The PDK used here is ASAP7 with modified .lib files: the timing, capacitance and power values were changed, while the .lef, .gds and wire RC files are unchanged. All results below are for the modified .lib, and differ from what the original PDK gives.

**src/rtl/alu_arbiter_if.sv**
```systemverilog
// Bus bundle between the CPU control path, the alu_arbiter and the shared ALU.
// slave  : the arbiter's view (takes requests, drives responses and the ALU inputs).
// master : the environment's view (requesters, response consumers and the ALU itself).
interface alu_arbiter_if #(
  parameter int DATA_WIDTH = 16,
  parameter int OP_WIDTH   = 4,
  parameter int APSR_WIDTH = 3
);
  // Request side, two requesters (bit i / suffix i = port i)
  logic [1:0]            req_valid;
  logic [1:0]            req_ready;
  logic [OP_WIDTH-1:0]   req_op0;
  logic [OP_WIDTH-1:0]   req_op1;
  logic [DATA_WIDTH-1:0] req_a0;
  logic [DATA_WIDTH-1:0] req_a1;
  logic [DATA_WIDTH-1:0] req_b0;
  logic [DATA_WIDTH-1:0] req_b1;
  logic [1:0]            req_setf;

  // Response side, result and flags shared by both ports
  logic [1:0]            rsp_valid;
  logic [1:0]            rsp_ready;
  logic [DATA_WIDTH-1:0] rsp_result;
  logic [APSR_WIDTH-1:0] rsp_apsr;
  logic [APSR_WIDTH-1:0] psr_o;

  // Connection to the external combinational ALU
  logic [OP_WIDTH-1:0]   alu_op;
  logic [DATA_WIDTH-1:0] alu_a;
  logic [DATA_WIDTH-1:0] alu_b;
  logic [APSR_WIDTH-1:0] alu_psr;
  logic [DATA_WIDTH-1:0] alu_result;
  logic [APSR_WIDTH-1:0] alu_apsr;

  modport slave (
    input  req_valid, req_op0, req_op1, req_a0, req_a1, req_b0, req_b1, req_setf,
    output req_ready,
    output rsp_valid, rsp_result, rsp_apsr, psr_o,
    input  rsp_ready,
    output alu_op, alu_a, alu_b, alu_psr,
    input  alu_result, alu_apsr
  );

  modport master (
    output req_valid, req_op0, req_op1, req_a0, req_a1, req_b0, req_b1, req_setf,
    input  req_ready,
    input  rsp_valid, rsp_result, rsp_apsr, psr_o,
    output rsp_ready,
    input  alu_op, alu_a, alu_b, alu_psr,
    output alu_result, alu_apsr
  );
endinterface

```
**src/rtl/alu_arbiter.sv**
```systemverilog
// Round-robin arbiter sharing one combinational ALU between the execute stage
// (port 0) and the address/auxiliary unit (port 1). Owns the APSR (psr_q):
// flag-setting operations write the ALU flags back into it on completion.
// Each transaction runs IDLE (grant) -> EXEC (ALU evaluates) -> RESP (hold
// until consumed), so at most one response is outstanding at any time.
// The block is agnostic of the individual flag bit positions; it only moves
// whole flag vectors between the ALU and psr_q.
module alu_arbiter #(
  parameter int DATA_WIDTH = 16,
  parameter int OP_WIDTH   = 4,
  parameter int APSR_WIDTH = 3
) (
  input  logic          clk,
  input  logic          rst,
  alu_arbiter_if.slave  bus
);

  typedef enum logic [1:0] {
    IDLE = 2'd0,
    EXEC = 2'd1,
    RESP = 2'd2
  } state_t;

  state_t                state_q;
  logic                  last_grant_q;
  logic                  owner_q;
  logic                  setf_q;
  logic [OP_WIDTH-1:0]   op_q;
  logic [DATA_WIDTH-1:0] a_q;
  logic [DATA_WIDTH-1:0] b_q;
  logic [APSR_WIDTH-1:0] psr_q;
  logic [DATA_WIDTH-1:0] rsp_result_q;
  logic [APSR_WIDTH-1:0] rsp_apsr_q;
  logic [1:0]            rsp_valid_q;

  // Combinational grant decision for the current IDLE cycle
  logic                  grant_any_d;
  logic                  grant_port_d;
  logic [OP_WIDTH-1:0]   win_op_d;
  logic [DATA_WIDTH-1:0] win_a_d;
  logic [DATA_WIDTH-1:0] win_b_d;
  logic                  win_setf_d;

  // Pick the winner: a lone requester wins, contention goes to the port that lost last time
  always_comb begin
    grant_any_d = (state_q == IDLE) && (|bus.req_valid);
    case (bus.req_valid)
      2'b01:   grant_port_d = 1'b0;
      2'b10:   grant_port_d = 1'b1;
      default: grant_port_d = ~last_grant_q;
    endcase
  end

  // Route the winning port's operation and operands towards the latch registers
  always_comb begin
    win_op_d   = bus.req_op0;
    win_a_d    = bus.req_a0;
    win_b_d    = bus.req_b0;
    win_setf_d = bus.req_setf[0];
    if (grant_port_d) begin
      win_op_d   = bus.req_op1;
      win_a_d    = bus.req_a1;
      win_b_d    = bus.req_b1;
      win_setf_d = bus.req_setf[1];
    end
  end

  // req_ready is combinational so a request is accepted in the cycle it is granted
  generate
    for (genvar gi = 0; gi < 2; gi++) begin : g_ready
      assign bus.req_ready[gi] = grant_any_d && (grant_port_d == 1'(gi));
    end
  endgenerate

  // Transaction FSM: grant/latch, capture ALU output and flags, hold response until consumed
  always_ff @(posedge clk or posedge rst) begin
    if (rst) begin
      state_q      <= IDLE;
      last_grant_q <= 1'b1;   // port 0 wins the first contended grant
      owner_q      <= 1'b0;
      setf_q       <= 1'b0;
      op_q         <= '0;
      a_q          <= '0;
      b_q          <= '0;
      psr_q        <= '0;
      rsp_result_q <= '0;
      rsp_apsr_q   <= '0;
      rsp_valid_q  <= 2'b00;
    end else begin
      case (state_q)
        IDLE: begin
          if (grant_any_d) begin
            op_q         <= win_op_d;
            a_q          <= win_a_d;
            b_q          <= win_b_d;
            setf_q       <= win_setf_d;
            owner_q      <= grant_port_d;
            last_grant_q <= grant_port_d;
            state_q      <= EXEC;
          end
        end
        EXEC: begin
          rsp_result_q <= bus.alu_result;
          rsp_apsr_q   <= bus.alu_apsr;
          rsp_valid_q  <= owner_q ? 2'b10 : 2'b01;
          // Undefined ops return psr as flags, so a setf write leaves psr_q unchanged
          if (setf_q) begin
            psr_q <= bus.alu_apsr;
          end
          state_q <= RESP;
        end
        RESP: begin
          // Only the owner's rsp_ready completes the transaction
          if (bus.rsp_ready[owner_q]) begin
            rsp_valid_q <= 2'b00;
            state_q     <= IDLE;
          end
        end
        default: begin
          state_q <= IDLE;
        end
      endcase
    end
  end

  // The ALU sees the latched operation at all times (held while idle) and the live APSR
  assign bus.alu_op  = op_q;
  assign bus.alu_a   = a_q;
  assign bus.alu_b   = b_q;
  assign bus.alu_psr = psr_q;

  assign bus.rsp_valid  = rsp_valid_q;
  assign bus.rsp_result = rsp_result_q;
  assign bus.rsp_apsr   = rsp_apsr_q;
  assign bus.psr_o      = psr_q;

endmodule

```
**src/flat_wrapper.sv**
```systemverilog
// flat-port wrapper written by rule: the top's interface ports become plain ports
module alu_arbiter_flat 
#(
  parameter int DATA_WIDTH = 16,
  parameter int OP_WIDTH   = 4,
  parameter int APSR_WIDTH = 3
)
  (clk, rst, bus_req_valid, bus_req_op0, bus_req_op1, bus_req_a0, bus_req_a1, bus_req_b0, bus_req_b1, bus_req_setf, bus_req_ready, bus_rsp_valid, bus_rsp_result, bus_rsp_apsr, bus_psr_o, bus_rsp_ready, bus_alu_op, bus_alu_a, bus_alu_b, bus_alu_psr, bus_alu_result, bus_alu_apsr);
  alu_arbiter_if #(.DATA_WIDTH(DATA_WIDTH), .OP_WIDTH(OP_WIDTH), .APSR_WIDTH(APSR_WIDTH)) bus_i ();
  input  logic clk;
  input  logic rst;
  input wire logic [$bits(bus_i.req_valid)-1:0] bus_req_valid;
  input wire logic [$bits(bus_i.req_op0)-1:0] bus_req_op0;
  input wire logic [$bits(bus_i.req_op1)-1:0] bus_req_op1;
  input wire logic [$bits(bus_i.req_a0)-1:0] bus_req_a0;
  input wire logic [$bits(bus_i.req_a1)-1:0] bus_req_a1;
  input wire logic [$bits(bus_i.req_b0)-1:0] bus_req_b0;
  input wire logic [$bits(bus_i.req_b1)-1:0] bus_req_b1;
  input wire logic [$bits(bus_i.req_setf)-1:0] bus_req_setf;
  output wire logic [$bits(bus_i.req_ready)-1:0] bus_req_ready;
  output wire logic [$bits(bus_i.rsp_valid)-1:0] bus_rsp_valid;
  output wire logic [$bits(bus_i.rsp_result)-1:0] bus_rsp_result;
  output wire logic [$bits(bus_i.rsp_apsr)-1:0] bus_rsp_apsr;
  output wire logic [$bits(bus_i.psr_o)-1:0] bus_psr_o;
  input wire logic [$bits(bus_i.rsp_ready)-1:0] bus_rsp_ready;
  output wire logic [$bits(bus_i.alu_op)-1:0] bus_alu_op;
  output wire logic [$bits(bus_i.alu_a)-1:0] bus_alu_a;
  output wire logic [$bits(bus_i.alu_b)-1:0] bus_alu_b;
  output wire logic [$bits(bus_i.alu_psr)-1:0] bus_alu_psr;
  input wire logic [$bits(bus_i.alu_result)-1:0] bus_alu_result;
  input wire logic [$bits(bus_i.alu_apsr)-1:0] bus_alu_apsr;
  assign bus_i.req_valid = bus_req_valid;
  assign bus_i.req_op0 = bus_req_op0;
  assign bus_i.req_op1 = bus_req_op1;
  assign bus_i.req_a0 = bus_req_a0;
  assign bus_i.req_a1 = bus_req_a1;
  assign bus_i.req_b0 = bus_req_b0;
  assign bus_i.req_b1 = bus_req_b1;
  assign bus_i.req_setf = bus_req_setf;
  assign bus_req_ready = bus_i.req_ready;
  assign bus_rsp_valid = bus_i.rsp_valid;
  assign bus_rsp_result = bus_i.rsp_result;
  assign bus_rsp_apsr = bus_i.rsp_apsr;
  assign bus_psr_o = bus_i.psr_o;
  assign bus_i.rsp_ready = bus_rsp_ready;
  assign bus_alu_op = bus_i.alu_op;
  assign bus_alu_a = bus_i.alu_a;
  assign bus_alu_b = bus_i.alu_b;
  assign bus_alu_psr = bus_i.alu_psr;
  assign bus_i.alu_result = bus_alu_result;
  assign bus_i.alu_apsr = bus_alu_apsr;
  alu_arbiter #(.DATA_WIDTH(DATA_WIDTH), .OP_WIDTH(OP_WIDTH), .APSR_WIDTH(APSR_WIDTH)) u_core (.clk(clk), .rst(rst), .bus(bus_i));
endmodule
```
**config.mk**
```make
export PLATFORM = asap7
export DESIGN_NAME = alu_arbiter_flat
export DESIGN_NICKNAME = d
export VERILOG_FILES = /design/src/rtl/alu_arbiter_if.sv /design/src/rtl/alu_arbiter.sv /design/src/flat_wrapper.sv
export SDC_FILE = /design/constraint.sdc
export NUM_CORES = 1
export LEC_CHECK = 0
export BC_NLDM_LIB_FILES = /design/modified/asap7sc7p5t_AO_RVT_FF_nldm_211120.lib /design/modified/asap7sc7p5t_INVBUF_RVT_FF_nldm_220122.lib /design/modified/asap7sc7p5t_OA_RVT_FF_nldm_211120.lib /design/modified/asap7sc7p5t_SIMPLE_RVT_FF_nldm_211120.lib /design/modified/asap7sc7p5t_SEQ_RVT_FF_nldm_220123.lib
export BUFFER_PORTS_ARGS = -buffer_cell BUFx4_ASAP7_75t_R
export CORE_ASPECT_RATIO = 1.2
export CORE_MARGIN = 0.5
export CORE_UTILIZATION = 46
export CORNER = BC
export DETAILED_ROUTE_END_ITERATION = 12
export GPL_ROUTABILITY_DRIVEN = 0
export PLACE_DENSITY = 0.79
export RECOVER_POWER = 100
export SYNTH_ARGS = -nofsm -noshare
export SYNTH_HDL_FRONTEND = slang
export SYNTH_SLANG_ARGS = --single-unit
```
**constraint.sdc**
```tcl
# times in ps, capacitances in fF
create_clock -name clk -period 210 [get_ports clk]
set_input_delay 42 -clock clk [delete_from_list [all_inputs] [get_ports clk]]
set_output_delay 42 -clock clk [all_outputs]
set_load 0.5 [all_outputs]
```
**asap7_excerpts/config.mk**
```make
# Excerpt of asap7/config.mk
# The design's config.mk overrides what is set with ?=.
export DONT_USE_CELLS          = *x1p*_ASAP7* *xp*_ASAP7*
export DONT_USE_CELLS          += SDF* ICG*
export IO_PLACER_H             ?= M4
export IO_PLACER_V             ?= M5
export PLACE_DENSITY ?= 0.60
export MIN_ROUTING_LAYER       ?= M2
export MIN_CLK_ROUTING_LAYER   ?= M4
export MAX_ROUTING_LAYER       ?= M7
```
**asap7_excerpts/tech.lef**
```lef
# Excerpt of asap7/lef/asap7_tech_1x_201209.lef
LAYER M2
  TYPE ROUTING ;
  DIRECTION HORIZONTAL ;
  WIDTH 0.018 ;
  PITCH 0.045 0.036 ;
END M2
LAYER M3
  TYPE ROUTING ;
  DIRECTION VERTICAL ;
  PITCH 0.036 ;
  WIDTH 0.018 ;
END M3
LAYER M4
  TYPE ROUTING ;
  DIRECTION HORIZONTAL ;
  PITCH 0.048 ;
  WIDTH 0.024 ;
END M4
LAYER M5
  TYPE ROUTING ;
  DIRECTION VERTICAL ;
  PITCH 0.048 ;
  WIDTH 0.024 ;
END M5
LAYER M6
  TYPE ROUTING ;
  DIRECTION HORIZONTAL ;
  PITCH 0.064 ;
  WIDTH 0.032 ;
END M6
LAYER M7
  TYPE ROUTING ;
  DIRECTION VERTICAL ;
  PITCH 0.064 ;
  WIDTH 0.032 ;
  TYPE ROUTING ;
  DIRECTION VERTICAL ;
END M7
# Excerpt of asap7/lef/asap7sc7p5t_28_R_1x_220121a.lef
SITE asap7sc7p5t
  CLASS CORE ;
  SIZE 0.054 BY 0.270 ;
END asap7sc7p5t
```
**asap7_excerpts/setRC.tcl**
```tcl
# Excerpt of asap7/setRC.tcl
# kohm/um and fF/um, for estimates until the routed wires are extracted.
set_layer_rc -layer M2 -resistance 4.62311E-02 -capacitance 1.84542E-01
set_layer_rc -layer M3 -resistance 3.63251E-02 -capacitance 1.53955E-01
set_layer_rc -layer M4 -resistance 2.03083E-02 -capacitance 1.89434E-01
set_layer_rc -layer M5 -resistance 1.93005E-02 -capacitance 1.71593E-01
set_layer_rc -layer M6 -resistance 1.18619E-02 -capacitance 1.76146E-01
set_layer_rc -layer M7 -resistance 1.25311E-02 -capacitance 1.47030E-01
set_wire_rc -signal -resistance 3.23151E-02 -capacitance 1.73323E-01
set_wire_rc -clock -resistance 5.13971E-02 -capacitance 1.44549E-01
```
**asap7_excerpts/modified/cells.lib**
```liberty
/* modified .lib (not the original values) */
/* Excerpt of the modified library that the flow read. It holds, for a selection of cell families,
   the type with the most total area after synthesis of run 1. Some cells of the worst setup path
   after layout of run 1 are included. Some of that path's arcs have their delay table, with only
   the index points near the path's slews and loads. Where several tables fit an arc's edges, the
   slowest sets its delay; tables that set no delay on this path are left out. Further tables are
   examples, with their first few index points only. All files have the units and conditions of the
   first. Everything else is left out. */
/* /design/modified/asap7sc7p5t_AO_RVT_FF_nldm_211120.lib (modified) */
library (asap7sc7p5t_AO_RVT_FF_nldm_211120) {
  delay_model : table_lookup;
  capacitive_load_unit (1,ff);
  leakage_power_unit : "1pW";
  time_unit : "1ps";
  voltage_unit : "1V";
  nom_voltage : 0.77;
  lu_table_template (delay_template_7x7_x1) {
    variable_1 : input_net_transition;
    variable_2 : total_output_net_capacitance;
  }
  power_lut_template (power_template_7x7_x1) {
    variable_1 : input_transition_time;
    variable_2 : total_output_net_capacitance;
  }
  cell (AO222x2_ASAP7_75t_R) {
    area : 0.17496;
    leakage_power () {
      value : 85.6233;
    }
    pin (Y) {
      direction : output;
      function : "(A1 * A2) + (B1 * B2) + (C1 * C2)";
      timing () {
        related_pin : "A1";
        timing_sense : positive_unate;
        timing_type : combinational;
        cell_rise (delay_template_7x7_x1) {
          index_1 ("5, 10, 20");
          index_2 ("1.44, 2.88");
          values ( \
            "18.6273, 21.3623", \
            "19.9241, 22.6484", \
            "22.7991, 25.5204" \
          );
        }
      }
      internal_power () {
        related_pin : "C2";
        when : "(!A1 * !A2 * !B1 * !B2 * C1)";
        rise_power (power_template_7x7_x1) {
          index_1 ("5, 10, 20");
          index_2 ("1.44, 2.88");
          values ( \
            "0.160962, 0.166896", \
            "0.157564, 0.163393", \
            "0.154193, 0.157345" \
          );
        }
      }
    }
    pin (A1) {
      direction : input;
      capacitance : 0.69157;
    }
    pin (A2) {
      direction : input;
      capacitance : 0.652999;
    }
    pin (B1) {
      direction : input;
      capacitance : 0.687235;
    }
    pin (B2) {
      direction : input;
      capacitance : 0.63479;
    }
    pin (C1) {
      direction : input;
      capacitance : 0.73717;
    }
    pin (C2) {
      direction : input;
      capacitance : 0.688569;
    }
  }
}
/* /design/modified/asap7sc7p5t_INVBUF_RVT_FF_nldm_220122.lib (modified) */
library (asap7sc7p5t_INVBUF_RVT_FF_nldm_211120) {
  lu_table_template (delay_template_7x7_x1) {
    variable_1 : input_net_transition;
    variable_2 : total_output_net_capacitance;
  }
  power_lut_template (power_template_7x7_x1) {
    variable_1 : input_transition_time;
    variable_2 : total_output_net_capacitance;
  }
  cell (BUFx2_ASAP7_75t_R) {
    area : 0.0729;
    leakage_power () {
      value : 48.708;
    }
    pin (Y) {
      direction : output;
      function : "A";
    }
    pin (A) {
      direction : input;
      capacitance : 0.54819;
    }
  }
  cell (BUFx4_ASAP7_75t_R) {
    area : 0.10206;
    pin (Y) {
      direction : output;
      function : "A";
      timing () {
        related_pin : "A";
        timing_sense : positive_unate;
        timing_type : combinational;
        cell_fall (delay_template_7x7_x1) {
          index_1 ("20, 40, 80, 160");
          index_2 ("2.88, 5.76");
          values ( \
            "20.5727, 22.8059", \
            "25.9158, 28.1955", \
            "33.5366, 35.9872", \
            "44.1727, 46.8635" \
          );
        }
      }
    }
    pin (A) {
      direction : input;
      capacitance : 0.552868;
    }
  }
  cell (INVx1_ASAP7_75t_R) {
    area : 0.04374;
    leakage_power () {
      value : 26.7453;
    }
    pin (Y) {
      direction : output;
      function : "!A";
      timing () {
        related_pin : "A";
        timing_sense : negative_unate;
        timing_type : combinational;
        cell_rise (delay_template_7x7_x1) {
          index_1 ("5, 10");
          index_2 ("0.72, 1.44, 2.88");
          values ( \
            "4.83918, 6.67921, 10.2823", \
            "6.21629, 8.24607, 11.8329" \
          );
        }
      }
      internal_power () {
        related_pin : "A";
        rise_power (power_template_7x7_x1) {
          index_1 ("5, 10, 20");
          index_2 ("0.72, 1.44, 2.88");
          values ( \
            "0.131136, 0.135058, 0.138276", \
            "0.126261, 0.128622, 0.131011", \
            "0.127964, 0.128886, 0.129656" \
          );
        }
      }
    }
    pin (A) {
      direction : input;
      capacitance : 0.55381;
    }
  }
}
/* /design/modified/asap7sc7p5t_OA_RVT_FF_nldm_211120.lib (modified) */
library (asap7sc7p5t_OA_RVT_FF_nldm_211120) {
  lu_table_template (delay_template_7x7_x1) {
    variable_1 : input_net_transition;
    variable_2 : total_output_net_capacitance;
  }
  cell (OA211x2_ASAP7_75t_R) {
    area : 0.11664;
    pin (Y) {
      direction : output;
      function : "(A1 * B * C) + (A2 * B * C)";
      timing () {
        related_pin : "C";
        timing_sense : positive_unate;
        timing_type : combinational;
        when : "(A1 * A2 * B)";
        cell_fall (delay_template_7x7_x1) {
          index_1 ("5, 10");
          index_2 ("5.76, 11.52, 23.04, 46.08");
          values ( \
            "23.5705, 28.8291, 38.3206, 56.6803", \
            "24.6265, 29.8757, 39.3686, 57.7517" \
          );
        }
      }
    }
    pin (A1) {
      direction : input;
      capacitance : 0.449168;
    }
    pin (A2) {
      direction : input;
      capacitance : 0.473448;
    }
    pin (B) {
      direction : input;
      capacitance : 0.362724;
    }
    pin (C) {
      direction : input;
      capacitance : 0.371227;
    }
  }
  cell (OA21x2_ASAP7_75t_R) {
    area : 0.10206;
    leakage_power () {
      value : 71.0358;
    }
    pin (Y) {
      direction : output;
      function : "(A1 * B) + (A2 * B)";
    }
    pin (A1) {
      direction : input;
      capacitance : 0.513236;
    }
    pin (A2) {
      direction : input;
      capacitance : 0.538247;
    }
    pin (B) {
      direction : input;
      capacitance : 0.528146;
    }
  }
}
/* /design/modified/asap7sc7p5t_SIMPLE_RVT_FF_nldm_211120.lib (modified) */
library (asap7sc7p5t_SIMPLE_RVT_FF_nldm_250407) {
  lu_table_template (delay_template_7x7) {
    variable_1 : input_net_transition;
    variable_2 : total_output_net_capacitance;
  }
  cell (AND2x2_ASAP7_75t_R) {
    area : 0.08748;
    cell_leakage_power : 60.3171;
    leakage_power () {
      value : 60.3171;
    }
    pin (Y) {
      direction : output;
      function : "(A * B)";
    }
    pin (A) {
      direction : input;
      capacitance : 0.51463;
    }
    pin (B) {
      direction : input;
      capacitance : 0.52508;
    }
  }
  cell (AND2x4_ASAP7_75t_R) {
    area : 0.1458;
    pin (Y) {
      direction : output;
      function : "(A * B)";
      timing () {
        related_pin : "B";
        timing_sense : positive_unate;
        timing_type : combinational;
        cell_fall (delay_template_7x7) {
          index_1 ("20, 40");
          index_2 ("2.88, 5.76, 11.52");
          values ( \
            "11.8204, 13.2614, 15.7454", \
            "14.8502, 16.3699, 18.9276" \
          );
        }
      }
    }
    pin (A) {
      direction : input;
      capacitance : 1.02674;
    }
    pin (B) {
      direction : input;
      capacitance : 0.989443;
    }
  }
  cell (NAND2x1_ASAP7_75t_R) {
    area : 0.08748;
    cell_leakage_power : 36.5114;
    leakage_power () {
      value : 36.5114;
    }
    pin (Y) {
      direction : output;
      function : "(!A) + (!B)";
      timing () {
        related_pin : "A";
        timing_sense : negative_unate;
        timing_type : combinational;
        cell_rise (delay_template_7x7) {
          index_1 ("5, 10, 20");
          index_2 ("0.72, 1.44, 2.88");
          values ( \
            "6.51415, 8.19605, 11.4654", \
            "7.89094, 9.58289, 12.8745", \
            "10.3272, 12.3404, 15.7618" \
          );
        }
      }
    }
    pin (A) {
      direction : input;
      capacitance : 0.873974;
    }
    pin (B) {
      direction : input;
      capacitance : 0.875246;
    }
  }
  cell (OR3x1_ASAP7_75t_R) {
    area : 0.08748;
    cell_leakage_power : 53.1489;
    leakage_power () {
      value : 53.1489;
    }
    pin (Y) {
      direction : output;
      function : "(A) + (B) + (C)";
      timing () {
        related_pin : "A";
        timing_sense : positive_unate;
        timing_type : combinational;
        cell_rise (delay_template_7x7) {
          index_1 ("5, 10, 20");
          index_2 ("0.72, 1.44, 2.88");
          values ( \
            "6.69031, 8.08429, 10.6971", \
            "7.63277, 9.02852, 11.6463", \
            "8.92011, 10.336, 12.9896" \
          );
        }
      }
    }
    pin (A) {
      direction : input;
      capacitance : 0.568715;
    }
    pin (B) {
      direction : input;
      capacitance : 0.533473;
    }
    pin (C) {
      direction : input;
      capacitance : 0.562253;
    }
  }
  cell (TIEHIx1_ASAP7_75t_R) {
    area : 0.04374;
    cell_leakage_power : 0.639986;
    leakage_power () {
      value : 0.639986;
    }
    pin (H) {
      direction : output;
      function : "1";
    }
  }
}
/* /design/modified/asap7sc7p5t_SEQ_RVT_FF_nldm_220123.lib (modified) */
library (asap7sc7p5t_SEQ_RVT_FF_nldm_220123) {
  lu_table_template (delay_template_7x7) {
    variable_1 : input_net_transition;
    variable_2 : total_output_net_capacitance;
  }
  power_lut_template (passive_power_template_7x1) {
    variable_1 : input_transition_time;
  }
  cell (DFFASRHQNx1_ASAP7_75t_R) {
    area : 0.37908;
    leakage_power () {
      value : 95.3355;
    }
    pin (QN) {
      direction : output;
      function : "IQN";
      timing () {
        related_pin : "CLK";
        timing_sense : non_unate;
        timing_type : rising_edge;
        cell_fall (delay_template_7x7) {
          index_1 ("5, 10, 20");
          index_2 ("2.88, 5.76");
          values ( \
            "33.6648, 40.6007", \
            "34.772, 41.7059", \
            "36.7914, 43.7256" \
          );
        }
      }
    }
    pin (CLK) {
      direction : input;
      capacitance : 0.402522;
      internal_power () {
        when : "(!D * !RESETN * !SETN * !QN)";
        rise_power (passive_power_template_7x1) {
          index_1 ("5, 10, 20");
          values ( \
            "0.18063, 0.178016, 0.175485" \
          );
        }
      }
    }
    pin (D) {
      direction : input;
      capacitance : 0.498743;
    }
    pin (RESETN) {
      direction : input;
      capacitance : 0.642327;
    }
    pin (SETN) {
      direction : input;
      capacitance : 0.931568;
    }
    ff (IQN,IQNN) {
      clear : "!SETN";
      clocked_on : "CLK";
      next_state : "!D";
      preset : "!RESETN";
    }
  }
}
```
The following results are with the modified .lib, not the original.
## The excerpt's cells in the synthesized netlist of run 1

Instances and area:

| library cell | number | area of all instances (um2) |
|---|---|---|
| DFFASRHQNx1 | 65 | 24.640 |
| AO222x2 | 37 | 6.474 |
| INVx1 | 69 | 3.018 |
| OA21x2 | 23 | 2.347 |
| OR3x1 | 22 | 1.925 |
| BUFx2 | 14 | 1.021 |
| AND2x2 | 3 | 0.262 |
| OA211x2 | 2 | 0.233 |
| AND2x4 | 1 | 0.146 |
| NAND2x1 | 1 | 0.087 |
| TIEHIx1 | 1 | 0.044 |
| types not in the excerpt (8) | 19 | 2.712 |
| total | 257 | 42.909 |

## Cell delays on the worst setup path of the routed design of run 1

Extracted parasitics: loads include the wires, and delays are computed at the effective capacitance, not at the whole load.

- Kind: reg2out
- Clock arrival at the launching flip-flop: 37.0 ps

Arcs:

| library cell | pins | transitions | wire delay to the input (ps) | input transition (ps) | load (fF) | cell delay (ps) |
|---|---|---|---|---|---|---|
| DFFASRHQNx1 | CLK to QN | rise to fall | 0.0 | 17.7 | 3.86 | 38.6 |
| AND2x4 | B to Y | fall to fall | 0.2 | 23.6 | 2.72 | 12.1 |
| OA211x2 | C to Y | fall to fall | 0.6 | 5.3 | 21.66 | 33.9 |
| BUFx4 | A to Y | fall to fall | 1.7 | 46.8 | 0.63 | 25.4 |

- Data arrival time: 149.5 ps
- Required time: 168.0 ps
- Slack: 18.5 ps

The following results are with the modified .lib, not the original.
==> results of run 1 <==
-- worst min path at each step --
| stage | startpoint | to | slack [ps] | depth (start not counted) |
|---|---|---|---|---|
| floorplan | u_core.bus.rsp_apsr[0] | u_core.bus.rsp_apsr[0] | 34 | 2 |
| detailed placement | u_core.bus.rsp_result[7] | u_core.bus.rsp_result[7] | 34 | 2 |
| finish | bus_req_b0[9] | u_core.bus.alu_b[9] | 24 | 2 |
| global route | bus_req_b0[13] | u_core.bus.alu_b[13] | 21 | 2 |
| CTS | bus_req_b0[8] | u_core.bus.alu_b[8] | 23 | 2 |
| global placement | u_core.bus.rsp_result[11] | u_core.bus.rsp_result[11] | 34 | 2 |
-- layer usage --
layer,vias to the layer above,global-route usage (%),share of wire (%)
M5,0,5.91,7.9
M1,1277,-,-
M2,1840,21.5,31
M3,275,21.4,50
M6,0,0,0
M4,107,3.73,11
M7,-,0,0
-- synth_stat cells, drive strengths merged, types with 2 or more instances --
cell type / number / area share (%)
OR3: 22 / 4.5
AND2: 4 / 0.95
AO222: 37 / 15
AOI21: 2 / 0.54
OA21: 23 / 5.5
OA211: 2 / 0.54
DFFASRHQN: 65 / 57
INV: 69 / 7.0
BUF: 22 / 5.9
AO21: 5 / 1.0
-- registers in the layout (all words and copies together) (netlist names) --
| register | flops |
|---|---|
| u_core.bus.alu_a | 16 |
| u_core.bus.rsp_result | 16 |
| u_core.last_grant_q | 1 |
| u_core.bus.alu_psr | 3 |
| u_core.bus.alu_op | 4 |
| u_core.setf_q | 1 |
| u_core.bus.alu_b | 16 |
| u_core.state_q | 2 |
| u_core.owner_q | 1 |
| u_core.bus.rsp_apsr | 3 |
| u_core.bus.rsp_valid | 2 |
-- power breakdown --
group	switching [µW]	internal (µW)
Clock	139	137
Combinational	491	685
Sequential	73.5	441
-- worst reg2reg max path, delay by kind of cell (launching register included) --
kind                   cells  stage delay [ps]
AOI/OAI and AO/OA          2               72
and+or+nand+nor            1               12
DFF                        1               39
buffers and inverters      1               32
-- kinds of logic after synthesis --
family	after synthesis
DFF	65
other	1
AOI/OAI and AO/OA	72
buffers and inverters	91
and+or+nand+nor	28
-- layout by cell type, fill, tap and decap left out, drive strengths merged --
master and count:
AO21 5, AO32 1, OR3 22, INV 70, AND2 4, AOI221 1, DFFASRHQN 65, OAI21 1
TIEHI 65, AO222 37, AND3 1, OA21 23, AOI21 2, BUF 186, NAND2 1, OA211 2
-- stage by stage --
stage | util, % | std cells
finish | 69.7 | 564
global route | 69.7 | 564
CTS | 69.9 | 564
detailed placement | 68.2 | 548
global placement | 68.2 | 548
floorplan | - | 321
-- layout make-up --
cell class	instances	area (µm²)	share of cell area (%)
clock buffer	15	1.47	2.29
clock inverter	1	0.0729	0.114
inverter	69	3.02	4.70
multi-input combinational	100	12.7	19.7
sequential	65	24.6	38.4
tap	78	2.27	3.54
tie	65	2.84	4.43
timing repair buffer	171	17.2	26.8
==> run metrics, run 1 <==
Slowest-stage cell, CP=DFFASRHQNx1; First DRT Iteration DRCs=69; wire length of the first global-routing pass=1550 µm; combinational family with the most area after synthesis=compound AO/OA/AOI/OAI gates; total congestion overflow=0; mapped cell area=42.9 µm²; ant diodes=0; Post-CTS Setup Bufs=0; Max Fclk=5.22 GHz; max-cap violation count=0; Post-CTS Hold Buffers=0; num rows=39; Yosys reg bits=65; Worst EP arrival=149 ps; crit path to=bus_req_ready[1]; overall power=1970 µW; Fill cells=485; launch point of the worst path=u_core.state_q[1]; final net count=580; Top Family by Delay on Critical Path=flip-flops; clock transition at the registers of the reported paths=18 ps; Clock Path Buffers=2; DRT Wirelength=950 µm; depth of the most critical reg-to-reg path=4; critical path required time=168 ps; final hold viol count=0; final setup TNS=0 ps; DP Worst Slack=48.9 ps; ANT nets after route=0; count of input and output buffers=163; H-tree depth=3; Simple-Gate Fraction of Synth Area=5.84%; Adder-Cell Fraction of Synth Area=0%; PostCTS Resize Cnt=0; FF-to-FF End=u_core.bus.alu_a[12]; clock buffer count from CTS=9; critical-path cell list=AND2x4 -> OA211x2 -> BUFx4; Area growth syn-to-layout=49.7%; pin count of the biggest net entering global routing=41; Worst-Margin Slew=93.8 ps; CTS root buf=BUFx2; gr usage total=10.6%; status=complete, no violations; CORE AREA=92.1 µm²; post-synthesis xor/xnor area fraction=0%; routed len/inst=1.68 µm; Num Clock Sinks=65; vias in the first global route=3,519; Initial Util=46.6%; crit end category=primary output; CTS tree=built; hold_ws=24.0 ps; WP buf/inv=1; Yosys warning count=1; class of the most critical setup path=flip-flop to primary output; FFs w/ async S/R, synth=100%; Leak Pwr=0.0174 µW; # DRC=0; Worst setup SP type=flip-flop; Worst Skew=2.78 ps; critical path depth=3; die span in y=11.6 µm; area fraction in compound gates after synthesis=23.7%; max incr delay on CP=39 ps; vias per cell=6.20; worst-skew pair later-pin latency=37 ps; final worst slack=18.5 ps; WL M2=299 µm; Tmin final=191 ps; Pwr Density=30,600 mW/mm²; share of cells above drive strength 1=52.1%; Cell variety after synth=19; routed length on M4=100 µm; prevailing post-synth register cell=DFFASRHQNx1; sequential share of the synthesized area=57.4%; DP Area=62.8 µm²; worst r2r src=u_core.state_q[1]; Slew HR=70.7%; total vias in the final route=3,499; Die ar.=114 µm²; Final Cell Area=64.2 µm²; Die W=9.82 µm; Worst VDD drop=7080 µV; Final setup viols=0; DR pass1 iterations=3; I/O pin count=164; Syn Inst Count=257; Final period util=91.2%; unrepaired setup endpoints after global routing=false; R2R setup slack=50 ps; Detail Placement HPWL=739 µm; worst hold path type=input pin to flip-flop; Worst Path Max Fanout=26; final max-slew violation count=0; syn avg cell area=0.167 µm²; WL M3=474 µm
Power figures use the tool's default switching activity.
==> inputs of run 2 (changes only) <==
Settings changed: CAP_MARGIN from default to 20.
Clock period 210 ps to 223 ps, I/O delays scaled along.
The following results are with the modified .lib, not the original.
==> run metrics, run 2 (same netlist as run 1, synthesis figures left out) <==
Worst EP arrival=147 ps; Worst setup SP type=flip-flop; vias in the first global route=3,559; # DRC=0; hold path start=bus_req_b0[4]; Final Cell Area=64.2 µm²; max-cap violation count=0; worst-skew pair later-pin latency=36 ps; clock power share=14.6%; final hold viol count=0; Sw Share=35.4%; CTS tree=built; FF-to-FF End=u_core.bus.alu_a[0]; PostCTS Resize Cnt=0; final max-slew violation count=0; Num Clock Sinks=65; WHS Endpoint=u_core.bus.alu_b[4]; WL M2=322 µm; Die W=9.82 µm; Post-CTS Hold Buffers=0; Psw=662 µW; count of input and output buffers=163; First DRT Iteration DRCs=85; die span in y=11.6 µm; WL M3=470 µm; cell-internal power=1210 µW; total congestion overflow=0; wire length of the first global-routing pass=1600 µm; CTS root buf=BUFx2; worst hold path type=input pin to flip-flop; Clock Path Buffers=2; num rows=39; Fill cells=526; worst r2r src=u_core.state_q[1]; Leak Pwr=0.0174 µW; CORE AREA=92.1 µm²; status=complete, no violations; critical path required time=178 ps; vias per cell=6.17; routed len/inst=1.72 µm; Logic pwr share=59.5%; Tmin final=191 ps; Worst Skew=2.53 ps; most frequent cells in the layout=163 x BUFx4, 69 x INVx1, 65 x DFFASRHQNx1, 65 x TIEHIx1, 37 x AO222x2; total vias in the final route=3,469; unrepaired setup endpoints after global routing=false; ANT nets after route=0; hold path cells=2; Worst Path Max Fanout=25; most common cell after layout, fill and taps aside=BUFx4; Area growth syn-to-layout=49.7%; gr usage total=10.9%; final core occ=69.7%; Pwr Density=29,100 mW/mm²; H-tree depth=3; class of the most critical setup path=flip-flop to primary output; routed length on M4=88 µm; R2R setup slack=61 ps; pin count of the biggest net entering global routing=41; clock transition at the registers of the reported paths=17 ps; ant diodes=0; Slew HR=71.1%; clock buffer count from CTS=9; Post-CTS Setup Bufs=0; DRT Wirelength=964 µm; Detail Placement HPWL=734 µm; final setup TNS=0 ps; I/O pin count=164; Initial Util=46.6%; crit end category=primary output; share of cells above drive strength 1=51.9%; final net count=579; Final setup viols=0; DP Area=62.8 µm²; Final period util=85.8%; Die ar.=114 µm²; Worst-Margin Slew=92.5 ps; Max Fclk=5.22 GHz; Seq pwr share=25.9%; DR pass1 iterations=3; depth of the most critical reg-to-reg path=4; Worst VDD drop=6940 µV
-- run 2: cell count changes in the layout (fill, tap and decap cells not counted) --
cell    before  now
BUFx2       18   15
BUFx6f       1    3
INVx3        1    0
-- run 2: routing by layer --
layer | share of wire [%] | up-vias | track usage, %
M4 | 9.1 | 98 | 3.66
M7 | 0 | - | 0
M5 | 8.6 | 0 | 6.21
M3 | 49 | 264 | 21.7
M2 | 33 | 1833 | 22.5
M1 | - | 1274 | -
M6 | 0 | 0 | 0
-- run 2: final cells by class --
| class | instances | area (µm²) | share of cell area (%) |
|---|---|---|---|
| clock buffers | 15 | 1.62 | 2.52 |
| flip-flops and latches | 65 | 24.6 | 38.4 |
| inverters | 69 | 3.02 | 4.70 |
| tie cells | 65 | 2.84 | 4.43 |
| multi-input cells | 100 | 12.7 | 19.7 |
| repair buffers | 170 | 17.2 | 26.7 |
| well taps | 78 | 2.27 | 3.54 |
-- run 2: worst max-delay path: stages (launching register included) --
cell	delay (ps)
DFFASRHQNx1	38
AND2x4	12
OA211x2	35
BUFx4	25
-- run 2: metrics by stage --
step / hold WS (ps) / setup WS, ps / power [µW] / std cells
finish: 27.0 / 31.6 / 1870 / 562
global route: 23.7 / 24.8 / 1950 / 562
CTS: 25.7 / 28.6 / 1880 / 562
detailed placement: 34.2 / 58.5 / 1610 / 547
global placement: 34.0 / 58.7 / 1590 / 547
floorplan: 33.7 / 55.4 / 1190 / 321
-- run 2: worst max-delay path by stage --
| stage | from | to | slack (ps) |
|---|---|---|---|
| final | u_core.state_q[1] | bus_req_ready[1] | 32 |
| after global routing | u_core.state_q[1] | bus_req_ready[1] | 25 |
| after CTS | u_core.state_q[1] | bus_req_ready[1] | 29 |
| after detailed placement | bus_req_valid[0] | bus_req_ready[1] | 58 |
| after global placement | bus_req_valid[0] | bus_req_ready[1] | 59 |
| after floorplan | rst | u_core.last_grant_q | 55 |
-- run 2: power by group through the flow --
stage / combinational, µW / clock, µW / sequential, µW
2_1_floorplan: 708 / 0 / 483
3_3_place_gp: 1100 / 0 / 488
3_5_place_dp: 1120 / 0 / 491
4_1_cts: 1120 / 277 / 485
5_1_grt: 1170 / 290 / 494
6_report: 1110 / 273 / 483
==> inputs of run 3 (changes only) <==
--- a/config.mk
+++ b/config.mk
@@ -9,3 +9,3 @@
 export BUFFER_PORTS_ARGS = -buffer_cell BUFx4_ASAP7_75t_R
-export CAP_MARGIN = 20
+export CAP_MARGIN = 5
 export CORE_ASPECT_RATIO = 1.2
==> constraint.sdc (replaced) <==
# times in ps, capacitances in fF
create_clock -name clk -period 223 [get_ports clk]
set_input_delay 33.45 -clock clk [delete_from_list [all_inputs] [get_ports clk]]
set_output_delay 33.45 -clock clk [all_outputs]
set_load 0.5 [all_outputs]
The following results are with the modified .lib, not the original.
==> run metrics, run 3 (same netlist as run 1, synthesis figures left out) <==
H-tree depth=3; Worst EP arrival=161 ps; most frequent cells in the layout=163 x BUFx4, 69 x INVx1, 65 x DFFASRHQNx1, 65 x TIEHIx1, 37 x AO222x2; count of input and output buffers=163; Detail Placement HPWL=716 µm; Slew HR=75.1%; CTS tree=built; launch point of the worst path=u_core.state_q[1]; overall power=1850 µW; WL M3=439 µm; clock transition at the registers of the reported paths=18 ps; worst hold path type=input pin to flip-flop; Leak Pwr=0.0174 µW; num rows=39; Slowest-stage cell, CP=OA211x2; Initial Util=46.6%; # DRC=0; worst r2r src=u_core.state_q[1]; final setup TNS=0 ps; Top Metal Used=M5; max-cap violation count=0; CTS root buf=BUFx2; Worst setup SP type=flip-flop; pin count of the biggest net entering global routing=39; clock buffer count from CTS=9; Final period util=87.2%; unrepaired setup endpoints after global routing=false; ant diodes=0; PostCTS Resize Cnt=0; crit end category=primary output; Area growth syn-to-layout=49.4%; ANT nets after route=0; wire length of the first global-routing pass=1520 µm; final max-slew violation count=0; Tmin final=194 ps; share of cells above drive strength 1=51.9%; worst-skew pair later-pin latency=37 ps; First DRT Iteration DRCs=66; critical path required time=190 ps; max incr delay on CP=41 ps; Max Fclk=5.14 GHz; Num Clock Sinks=65; final net count=578; total vias in the final route=3,431; CORE AREA=92.1 µm²; Final setup viols=0; final worst slack=28.5 ps; vias per cell=6.10; Post-CTS Hold Buffers=0; DRT Wirelength=925 µm; Worst Path Max Fanout=38; dpl cells=546; WL M2=306 µm; Worst-Margin Slew=79.6 ps; status=complete, no violations; Die ar.=114 µm²; routed length on M4=102 µm; DP Worst Slack=67.4 ps; Worst VDD drop=6950 µV; class of the most critical setup path=flip-flop to primary output; Clock Path Buffers=2; critical-path cell list=AND2x4 -> OA211x2 -> BUFx4; Post-CTS Setup Bufs=0; routed len/inst=1.65 µm; final hold viol count=0; DR pass1 iterations=4; Die W=9.82 µm; vias in the first global route=3,431; die span in y=11.6 µm; most common cell after layout, fill and taps aside=BUFx4; hold path start=bus_req_a0[4]; Non-Filler Instances=562; final core occ=69.6%; total congestion overflow=0; Pwr Density=28,900 mW/mm²; Worst Skew=2.56 ps; I/O pin count=164; gr usage total=10.4%
-- run 3: final cells by class --
class	instances	area, µm²
fill	505	28.0
sequential	65	24.6
timing repair buffer	169	17.1
multi-input combinational	100	12.7
inverter	69	3.02
tie	65	2.84
tap	78	2.27
clock buffer	13	1.33
clock inverter	3	0.248
-- run 3: final timing paths --
check,depth (start not counted),endpoint,slack (ps)
worst max-delay path,3,bus_req_ready[0],29
worst min-delay path,2,u_core.bus.alu_a[4],15
worst max register to register,4,u_core.bus.alu_a[15],64
worst min register to register,2,u_core.bus.rsp_result[2],34
max in group asynchronous,3,u_core.bus.alu_a[1],134
min in group asynchronous,2,u_core.bus.alu_a[11],19
-- run 3: where the power goes --
group / leakage (µW) / switching, µW / internal, µW
clock: 0.000695 / 136 / 124
sequential: 0.00382 / 68.9 / 415
combinational: 0.0128 / 462 / 643
total: 0.0174 / 667 / 1180
-- run 3: per-stage QoR --
stage	area, µm²	hold WS, ps
floorplan	45.7	33.7
global placement	62.8	33.9
detailed placement	62.8	34.0
CTS	64.4	14.0
global route	64.1	11.3
finish	64.1	14.6
-- run 3: layer usage --
metal  vias to the layer above  global-route usage, %
M3                         278                   19.8
M2                        1779                   22.0
M1                        1273                      -
M7                           -                      0
M6                           0                      0
M4                         101                   3.97
M5                           0                   5.84
-- run 3: worst max-delay path: cells and delay by family (launching register included) --
family	cells	cell delay, ps
flops	1	39
buf+inv	1	29
simple gates	1	12
compound gates	1	41
